## config.mk

```make
export PLATFORM = asap7
export DESIGN_NAME = mem_access_ctrl
export DESIGN_NICKNAME = d
export VERILOG_FILES = /design/src/rtl/mem_access_ctrl_pkg.sv /design/src/rtl/mem_access_ctrl.sv
export SDC_FILE = /design/constraint.sdc
export NUM_CORES = 1
export LEC_CHECK = 0
export ABC_AREA = 1
export BUFFER_PORTS_ARGS = -buffer_cell BUFx2_ASAP7_75t_R
export CAP_MARGIN = 20
export CORE_MARGIN = 2
export CORE_UTILIZATION = 51
export CORNER = TC
export DETAILED_ROUTE_END_ITERATION = 12
export PLACE_DENSITY = 0.81
export RECOVER_POWER = 100
export SYNTH_ARGS = -nofsm -noshare
export SYNTH_HDL_FRONTEND = slang
export SYNTH_SLANG_ARGS = --single-unit
```

## constraint.sdc

```tcl
# times in ps, capacitances in fF
create_clock -name clk -period 320 [get_ports clk]
set_input_delay 16 -clock clk [delete_from_list [all_inputs] [get_ports clk]]
set_output_delay 16 -clock clk [all_outputs]
set_load 1 [all_outputs]
```

## src/rtl/mem_access_ctrl_pkg.sv

```systemverilog
// Shared TestRam widths, controller state encoding and state-class helpers
// for the CPU-to-TestRam byte/halfword access controller.
package mem_access_ctrl_pkg;

    localparam int TRAM_ADDR_WIDTH = 16;
    localparam int TRAM_DATA_WIDTH = 8;
    localparam int DEFAULT_TIMEOUT = 15;

    typedef enum logic [2:0] {
        IDLE   = 3'd0,
        LO_ACC = 3'd1,
        GAP    = 3'd2,
        HI_ACC = 3'd3,
        DONE   = 3'd4,
        ERR    = 3'd5
    } state_t;

    function automatic logic is_ram_phase(input state_t s);
        return (s == LO_ACC) || (s == HI_ACC);
    endfunction

    function automatic logic is_busy(input state_t s);
        return (s == LO_ACC) || (s == GAP) || (s == HI_ACC);
    endfunction

    function automatic logic accepts_req(input state_t s);
        return (s == IDLE) || (s == DONE) || (s == ERR);
    endfunction

endpackage

```

## src/rtl/mem_access_ctrl.sv

```systemverilog
// Splits 8/16-bit CPU accesses into one or two TestRam byte transactions,
// with a per-byte data_ready timeout and fully registered outputs.
module mem_access_ctrl
    import mem_access_ctrl_pkg::*;
#(
    parameter int ADDR_WIDTH = TRAM_ADDR_WIDTH,
    parameter int DATA_WIDTH = TRAM_DATA_WIDTH,
    parameter int TIMEOUT    = DEFAULT_TIMEOUT
) (
    input  logic                    clk,
    input  logic                    rst_n,
    input  logic                    cpu_req,
    input  logic                    cpu_we,
    input  logic                    cpu_wide,
    input  logic [ADDR_WIDTH-1:0]   cpu_addr,
    input  logic [2*DATA_WIDTH-1:0] cpu_wdata,
    output logic [2*DATA_WIDTH-1:0] cpu_rdata,
    output logic                    cpu_done,
    output logic                    cpu_err,
    output logic                    busy,
    output logic                    ram_req_rdwr,
    output logic                    ram_we,
    output logic [ADDR_WIDTH-1:0]   ram_addr,
    output logic [DATA_WIDTH-1:0]   ram_data_in,
    input  logic [DATA_WIDTH-1:0]   ram_data_out,
    input  logic                    ram_data_ready
);

    localparam int               CNT_W    = $clog2(TIMEOUT + 1);
    localparam logic [CNT_W-1:0] CNT_LAST = CNT_W'(TIMEOUT - 1);

    state_t state, next_state;

    logic                    we_q, we_d;
    logic                    wide_q, wide_d;
    logic [ADDR_WIDTH-1:0]   addr_q, addr_d;
    logic [2*DATA_WIDTH-1:0] wdata_q, wdata_d;
    logic [2*DATA_WIDTH-1:0] rdata_q, rdata_d;
    logic [CNT_W-1:0]        cnt_q, cnt_d;

    logic                    req_d, hi_d, ram_we_d, busy_d, done_d, err_d;
    logic [ADDR_WIDTH-1:0]   ram_addr_d;
    logic [DATA_WIDTH-1:0]   ram_din_d;
    logic [2*DATA_WIDTH-1:0] cpu_rdata_d;

    logic timed_out;
    assign timed_out = (cnt_q == CNT_LAST);

    always_ff @(posedge clk) begin
        if (!rst_n) state <= IDLE;
        else        state <= next_state;
    end

    always_comb begin
        next_state = state;
        case (state)
            IDLE, DONE, ERR: next_state = cpu_req ? LO_ACC : IDLE;
            LO_ACC: begin
                if (ram_data_ready)  next_state = wide_q ? GAP : DONE;
                else if (timed_out)  next_state = ERR;
            end
            GAP:    next_state = HI_ACC;
            HI_ACC: begin
                if (ram_data_ready)  next_state = DONE;
                else if (timed_out)  next_state = ERR;
            end
            default: next_state = IDLE;
        endcase
    end

    // Request latches, read capture and the per-byte wait counter.
    always_comb begin
        we_d    = we_q;
        wide_d  = wide_q;
        addr_d  = addr_q;
        wdata_d = wdata_q;
        rdata_d = rdata_q;
        cnt_d   = cnt_q;
        if (accepts_req(state) && cpu_req) begin
            we_d    = cpu_we;
            wide_d  = cpu_wide;
            addr_d  = cpu_addr;
            wdata_d = cpu_wdata;
            rdata_d = '0;
        end else if (is_ram_phase(state)) begin
            if (ram_data_ready) begin
                if (!we_q) begin
                    if (state == HI_ACC) rdata_d[2*DATA_WIDTH-1:DATA_WIDTH] = ram_data_out;
                    else                 rdata_d[DATA_WIDTH-1:0]            = ram_data_out;
                end
            end else begin
                cnt_d = cnt_q + CNT_W'(1);
            end
        end
        if (next_state != state) cnt_d = '0;
    end

    // Outputs are computed from the upcoming state so every port is a flop
    // that is stable for the whole cycle of the state it belongs to.
    always_comb begin
        req_d       = is_ram_phase(next_state);
        hi_d        = (next_state == HI_ACC);
        ram_addr_d  = '0;
        ram_din_d   = '0;
        if (req_d) begin
            ram_addr_d = hi_d ? addr_d + ADDR_WIDTH'(1) : addr_d;
            if (we_d) ram_din_d = hi_d ? wdata_d[2*DATA_WIDTH-1:DATA_WIDTH] : wdata_d[DATA_WIDTH-1:0];
        end
        ram_we_d    = req_d & we_d;
        busy_d      = is_busy(next_state);
        done_d      = (next_state == DONE);
        err_d       = (next_state == ERR);
        cpu_rdata_d = done_d ? rdata_d : '0;
    end

    always_ff @(posedge clk) begin
        if (!rst_n) begin
            we_q         <= 1'b0;
            wide_q       <= 1'b0;
            addr_q       <= '0;
            wdata_q      <= '0;
            rdata_q      <= '0;
            cnt_q        <= '0;
            ram_req_rdwr <= 1'b0;
            ram_we       <= 1'b0;
            ram_addr     <= '0;
            ram_data_in  <= '0;
            busy         <= 1'b0;
            cpu_done     <= 1'b0;
            cpu_err      <= 1'b0;
            cpu_rdata    <= '0;
        end else begin
            we_q         <= we_d;
            wide_q       <= wide_d;
            addr_q       <= addr_d;
            wdata_q      <= wdata_d;
            rdata_q      <= rdata_d;
            cnt_q        <= cnt_d;
            ram_req_rdwr <= req_d;
            ram_we       <= ram_we_d;
            ram_addr     <= ram_addr_d;
            ram_data_in  <= ram_din_d;
            busy         <= busy_d;
            cpu_done     <= done_d;
            cpu_err      <= err_d;
            cpu_rdata    <= cpu_rdata_d;
        end
    end

endmodule

```

**Word-level counts from Yosys, hierarchy flattened**

Index checks and enable logic that the tools add are counted.

- Flip-flop bits (word level): 102
- Bits of input ports: 46
- Output and inout port bits: 45
- Word-level logic and storage cells: 64

- Add/sub/neg operators: 2
- Equality and inequality tests: 12
- Mux-type cells: 17
- Bitwise gates (word level): 4
- Reductions and logical operators: 14

Operator list:

| kind | count |
|---|---|
| two-way mux 16 bit | 7 |
| two-way mux 8 bit | 3 |
| adder 16 x 1 -> 16 bit (second input constant) | 1 |
| == test 3 x 2 -> 1 bit (second input constant) | 4 |
| == test 3 bit (second input constant) | 4 |
| two-way mux 3 bit | 4 |
| case mux 3 bit (4 select lines) | 1 |
| == test 3 x 1 -> 1 bit (second input constant) | 2 |
| logical OR 1 bit | 6 |
| AND reduction 3 bit | 2 |
| adder 4 x 1 -> 4 bit (second input constant) | 1 |
| == test 4 bit (second input constant) | 1 |
| AND reduction 2 bit | 2 |
| logical NOT 3 bit | 1 |
| inequality test 3 bit | 1 |
| NOT 1 bit | 3 |
| OR reduction 3 bit | 1 |
| two-way mux 1 bit | 2 |
| OR reduction 2 bit | 1 |
| AND 1 bit | 1 |
| logical AND 1 bit | 1 |

**Depth between registers and ports, before layout**

- Word-level depth: 7
- Gate-level depth with buffers: 11
- Gate-level depth less buffers: 11

**Worst setup path after synthesis**

No wires, ideal clock.

- Path kind: reg2reg
- From: register state[2]
- To: register ram_addr[12]
- Setup time: 20.3 ps
- Arrival: 291.4 ps
- Data required time: 299.7 ps
- Slack: 8.3 ps
- Cell stages (with the launch flop): 10
- Buffers on the path: 0
- Period minus slack after synthesis: 311.7 ps
- Path through: DFFHQNx1 > NAND2x2 > NAND2x2 > OAI21x1 > NOR2x2 > NAND2x2 > NOR2x2 > NAND2x1 > OAI21x1 > NOR2x2

- Cells in the longest elaborated chain, start to end: 7
- Elaborated cells between the ends (all ways): 21
- Classes of those cells: add/sub: 1; eq/ne: 7; mux: 6; reduce/logical: 7

RTL lines:

| element | line | text |
|---|---|---|
| from (decl) | mem_access_ctrl.sv:32 | `state_t state, next_state;` |
| from (signal assigned) | mem_access_ctrl.sv:51 | `else state <= next_state;` |
| == test 3 bit or logical NOT 3 bit (tied branches) | mem_access_ctrl_pkg.sv:27, mem_access_ctrl.sv:56 |  |
| logical OR 1 bit (2 in a row) | mem_access_ctrl_pkg.sv:27 | `return (s == IDLE) \|\| (s == DONE) \|\| (s == ERR);` |
| logical AND 1 bit | mem_access_ctrl.sv:79 | `if (accepts_req(state) && cpu_req) begin` |
| two-way mux 16 bit | mem_access_ctrl.sv:79 |  |
| adder 16 x 1 -> 16 bit | mem_access_ctrl.sv:106 | `ram_addr_d = hi_d ? addr_d + ADDR_WIDTH'(1) : addr_d;` |
| two-way mux 16 bit | mem_access_ctrl.sv:106 |  |
| to (signal assigned) | mem_access_ctrl.sv:141 | `ram_addr <= ram_addr_d;` |
| to (decl) | mem_access_ctrl.sv:23 | `output logic [ADDR_WIDTH-1:0] ram_addr,` |

Parallel ways exist; a longest one is shown, timed or not.
A chain may end at the register's enable or synchronous reset.

**Worst setup path after layout**

- From: register state[2]
- To: register ram_addr[3]

The elaborated chain is that of the path after synthesis.

==> results by stage <==
Outcome:
- The run finished with clean final reports.

Pwr:
- The power density over the cells is 9900 nW/um^2.
- The sequential share of power is 49.9%.
- The proportion of power drawn by combinational gates is 24.9%.
- Internal power comes to 0.000575 W.
- The worst-case IR drop observed on VDD is 3.77 mV.
- Of the total power, the clock network draws 25.3%.
- Net switching is 31.3% of the power.
- The static leakage is 70.1 nW.
- Summed over all nets, the switching power comes to 0.000262 W.

Timing:
- The final hold violation count is 0.
- Counting I/O delays and the setup requirement, the final critical path takes 312 ps.
- Timing would allow up to 3.21 GHz.
- On the final layout, the worst hold slack is 1.29 ps.
- The post-route clock period utilization is 97.4%.
- The final setup violation count is 0.
- In this run the tightest slew margin relative to its limit is 65.4%.
- The max-slew violation count is 0.
- The final setup skew is 4.59 ps.
- The worst-margin pin slew is 111 ps.

Placement:
- Port buffering added 90 buffers.
- Routability-driven placement finished with a final weighted congestion of 0.558.
- Summed over all nets, the half-perimeter wirelength after detailed placement is 1000 um.

Drt:
- The routed via count is 4,726.
- In this run the remaining antenna-violating nets after routing total 0.
- In the detailed route, the total length drawn on M4 is 140 um.
- For this block, wires on M2 add up to 532 um.
- After the first detailed-routing iteration, the DRC count stood at 49.
- For this run, design rule violations remaining after detail routing come to 0.
- The routed wirelength normalized by instance count is 1.74 um.
- Wire segments on M3 add up to 625 um in the final route.
- The post-detailed-routing wire length is 1370 um.
- The number of detailed-route iterations in the first pass is 4.
- The post-detailed-route via-to-cell ratio is 6.01.

Critical path:
- The critical path class is flip-flop to flip-flop.
- Measured in cells, the most critical reg-to-reg path has a length of 10.
- The type of destination of the critical path is a flip-flop.
- The maximum fanout along the worst path is 6.
- In this run the register-to-register setup slack is 8 ps.
- The endpoint identified for the worst register-to-register timing path is ram_addr[3].
- At the worst endpoint, the required time is 386 ps.
- The beginning of the worst register-to-register path is state[2].
- The critical path startpoint category is a flip-flop.
- STA puts the critical path data arrival time at 378 ps.

Yosys:
- The synthesis-stage register bit count is 102.
- The share of synthesized cell area in full adder, half adder and majority cells is 0%.
- When the netlist entered floorplanning its net count stood at 574.
- The xor-xnor portion of the synthesized cell area is 0.467%.
- The share of the Yosys chip area taken by registers is 43.3%.
- The top-area cell type share of the netlist area is 43.3%.
- The warning count from the yosys run is 1.
- The gate count of the mapped netlist is 528.
- The synthesized-area fraction occupied by ao, oa, aoi and oai cells is 15.8%.
- Summing every instance area after synthesis gives 68.7 sq um.
- The simple-gate share of the synthesized area is 30.5%.
- By area, the combinational part of the netlist is dominated by simple AND/OR/NAND/NOR gates.
- The number of different library cells used by synthesis comes to 30.
- The post-synthesis area per instance is 0.130 sq um.
- Ranked by total cell area, the synthesized netlist is headed by DFFHQNx1_ASAP7_75t_R (43%), NOR2x1_ASAP7_75t_R (13%), AO21x1_ASAP7_75t_R (6.6%), INVx1_ASAP7_75t_R (5.6%), OAI21x1_ASAP7_75t_R (4.6%).
- The synthesized design spends more area on one cell type than any other, namely DFFHQNx1_ASAP7_75t_R.

Clock network:
- The longest clock path from root to sink contains 2 buffers.
- The root buffer cell is BUFx4_ASAP7_75t_R.
- The clock latency on the worst-skew pair is 68 ps.
- TritonCTS built the clock tree.
- After clock tree synthesis, the clock-pin slew on the worst setup and hold paths is 31 ps.
- The H-tree was split into 3 levels.
- The number of clock buffers added by TritonCTS is 9.
- The clock sink total is 102.

Finish:
- Relative to the synthesized area, the layout overhead comes to 23.1%.
- For this run, the post-layout net count is 743.
- The multi-input combinational cells in the finished layout cover a total of 32.3 sq um.
- The layout filler cell count is 625.
- Leaving out fill and tap cells, the most frequent cell in the layout is BUFx2_ASAP7_75t_R.
- The share of post-route cells with drive strength above 1 is 36.0%.
- The repair_antennas step left the layout with diodes totalling 0.
- In the final layout, flip-flops and latches occupy 29.8 sq um.
- The core occupancy in the finished layout is 64.6%.
- The top cell types in the final layout, fill and taps aside, are BUFx2_ASAP7_75t_R (144), NOR2x1_ASAP7_75t_R (103), DFFHQNx1_ASAP7_75t_R (101), INVx1_ASAP7_75t_R (88), AO21x1_ASAP7_75t_R (52).

Global routing:
- Entering global routing, the biggest net connects 39 pins.
- The number of global-route vias before repair is 4,460.
- The global-route wire length before repair is 2110 um.
- Global routing used 6.56% of the available tracks.
- Summed over all layers, the global routing overflow is 0.

Min path:
- The path with the worst hold slack has its endpoint at addr_q[4].
- The class of the worst hold path is input pin to flip-flop.
- The depth of the worst hold-timing path is 6.
- The critical hold path startpoint is cpu_addr[4].

Floorplan:
- The core footprint is 131 sq um.
- Measured along the y axis, the die boundary spans 15.6 um.
- The die is 15.6 um wide.
- The die covers 244 sq um.
- The number of core rows is 42.
- For this configuration, the core starts out at a cell density of 52.5%.
- The number of placed I/O pins is 91.

Run:
- The total of max-cap violations is 0.
-- power groups by stage --
stage	Clock (W)	Sequential (W)	Combinational, W
2_1_floorplan	0	0.000433	0.000150
3_3_place_gp	0	0.000434	0.000185
3_5_place_dp	0	0.000435	0.000188
4_1_cts	0.000213	0.000418	0.000199
5_1_grt	0.000225	0.000419	0.000218
6_report	0.000212	0.000418	0.000208
-- cell families after synthesis --
logic type,count (synthesis)
XOR/XNOR,2
AND/OR/NAND/NOR,207
flip-flops,102
buffers and inverters,115
AO/OA/AOI/OAI,102
-- per-stage QoR --
| stage | TNS [ps] | std cells | worst slack (ps) | total power [W] | cell area (sq um) |
|---|---|---|---|---|---|
| 2_1_floorplan | 0 | 528 | 8.29 | 0.000583 | 68.7 |
| 6_report | 0 | 786 | 8.16 | 0.000838 | 84.6 |
| 3_5_place_dp | -240 | 705 | -27.1 | 0.000622 | 77.5 |
| 4_1_cts | 0 | 767 | 0.0862 | 0.000829 | 82.9 |
| 3_3_place_gp | -161 | 705 | -18.9 | 0.000619 | 77.5 |
| 5_1_grt | -2.99 | 786 | -2.81 | 0.000862 | 84.6 |
-- per-layer routing --
metal	global-route usage (%)	share of wire, %
M2	14.8	39
M3	12.2	46
M4	2.38	10
M5	2.79	4.9
M6	0	0
M7	0	0
-- critical path, stage by stage, from the launching register on --
cell,delay (ps)
DFFHQNx1_ASAP7_75t_R,73
BUFx3_ASAP7_75t_R,32
NAND2x1_ASAP7_75t_R,20
NOR2x1_ASAP7_75t_R,19
INVx1_ASAP7_75t_R,14
AND3x2_ASAP7_75t_R,38
NOR2x2_ASAP7_75t_R,15
NAND2x1_ASAP7_75t_R,28
BUFx3_ASAP7_75t_R,34
NOR2x1_ASAP7_75t_R,16
OA21x2_ASAP7_75t_R,19
-- cell type report --
type / instances / share of cell area, %
clock buffer: 11 / 1.46
multi-input combinational: 312 / 38.2
clock inverter: 5 / 0.810
inverter: 96 / 5.26
timing repair buffer: 176 / 16.2
tap: 84 / 2.90
sequential: 102 / 35.2
-- cells in the mapped netlist --
cell	number
INVx4_ASAP7_75t_R	2
OA21x2_ASAP7_75t_R	4
NOR2x1_ASAP7_75t_R	103
AOI21x1_ASAP7_75t_R	8
INVx3_ASAP7_75t_R	1
AND3x2_ASAP7_75t_R	2
XOR2x2_ASAP7_75t_R	1
OR3x1_ASAP7_75t_R	2
BUFx6f_ASAP7_75t_R	4
AO21x1_ASAP7_75t_R	52
NAND2x1_ASAP7_75t_R	33
OA211x2_ASAP7_75t_R	2
NAND3x1_ASAP7_75t_R	15
OR4x1_ASAP7_75t_R	2
INVx1_ASAP7_75t_R	88
BUFx2_ASAP7_75t_R	10
AOI211x1_ASAP7_75t_R	9
NAND3x2_ASAP7_75t_R	1
DFFHQNx1_ASAP7_75t_R	102
NOR2x2_ASAP7_75t_R	12
AND2x2_ASAP7_75t_R	15
OAI21x1_ASAP7_75t_R	27
NAND2x2_ASAP7_75t_R	13
AND4x1_ASAP7_75t_R	1
BUFx12f_ASAP7_75t_R	4
XNOR2x2_ASAP7_75t_R	1
AND2x4_ASAP7_75t_R	1
INVx2_ASAP7_75t_R	5
AND3x1_ASAP7_75t_R	7
BUFx3_ASAP7_75t_R	1
-- sequential cells by signal, summed over array words and instances (netlist names) --
name,cells
addr_q,16
busy,1
cnt_q,4
cpu_done,1
cpu_err,1
cpu_rdata,16
ram_addr,16
ram_data_in,8
ram_req_rdwr,1
ram_we,1
rdata_q,16
state,3
wdata_q,16
we_q,1
wide_q,1
-- how the worst max path moves through the flow --
stage / from / to / slack (ps) / cells past startpoint
after detailed placement: state[0] / ram_data_in[2] / -27 / 8
final: state[2] / ram_addr[3] / 8 / 10
after global placement: state[0] / ram_data_in[2] / -19 / 8
after CTS: state[1] / ram_data_in[2] / 0.09 / 7
after floorplan: state[2] / ram_addr[12] / 8 / 9
after global routing: state[2] / ram_addr[3] / -3 / 10
-- what timing repair did --
| action | in CTS | in global routing |
|---|---|---|
| setup buffers | 1 | 11 |
| hold buffers | 45 | 6 |
| resized for setup | 2 | 7 |
| gates cloned | 0 | 2 |
| endpoints found under the setup margin | 38 | 52 |
| hold endpoints to repair | 72 | 6 |
| pin swaps | 0 | 3 |
Note: power is estimated with default switching activity, not from simulation.
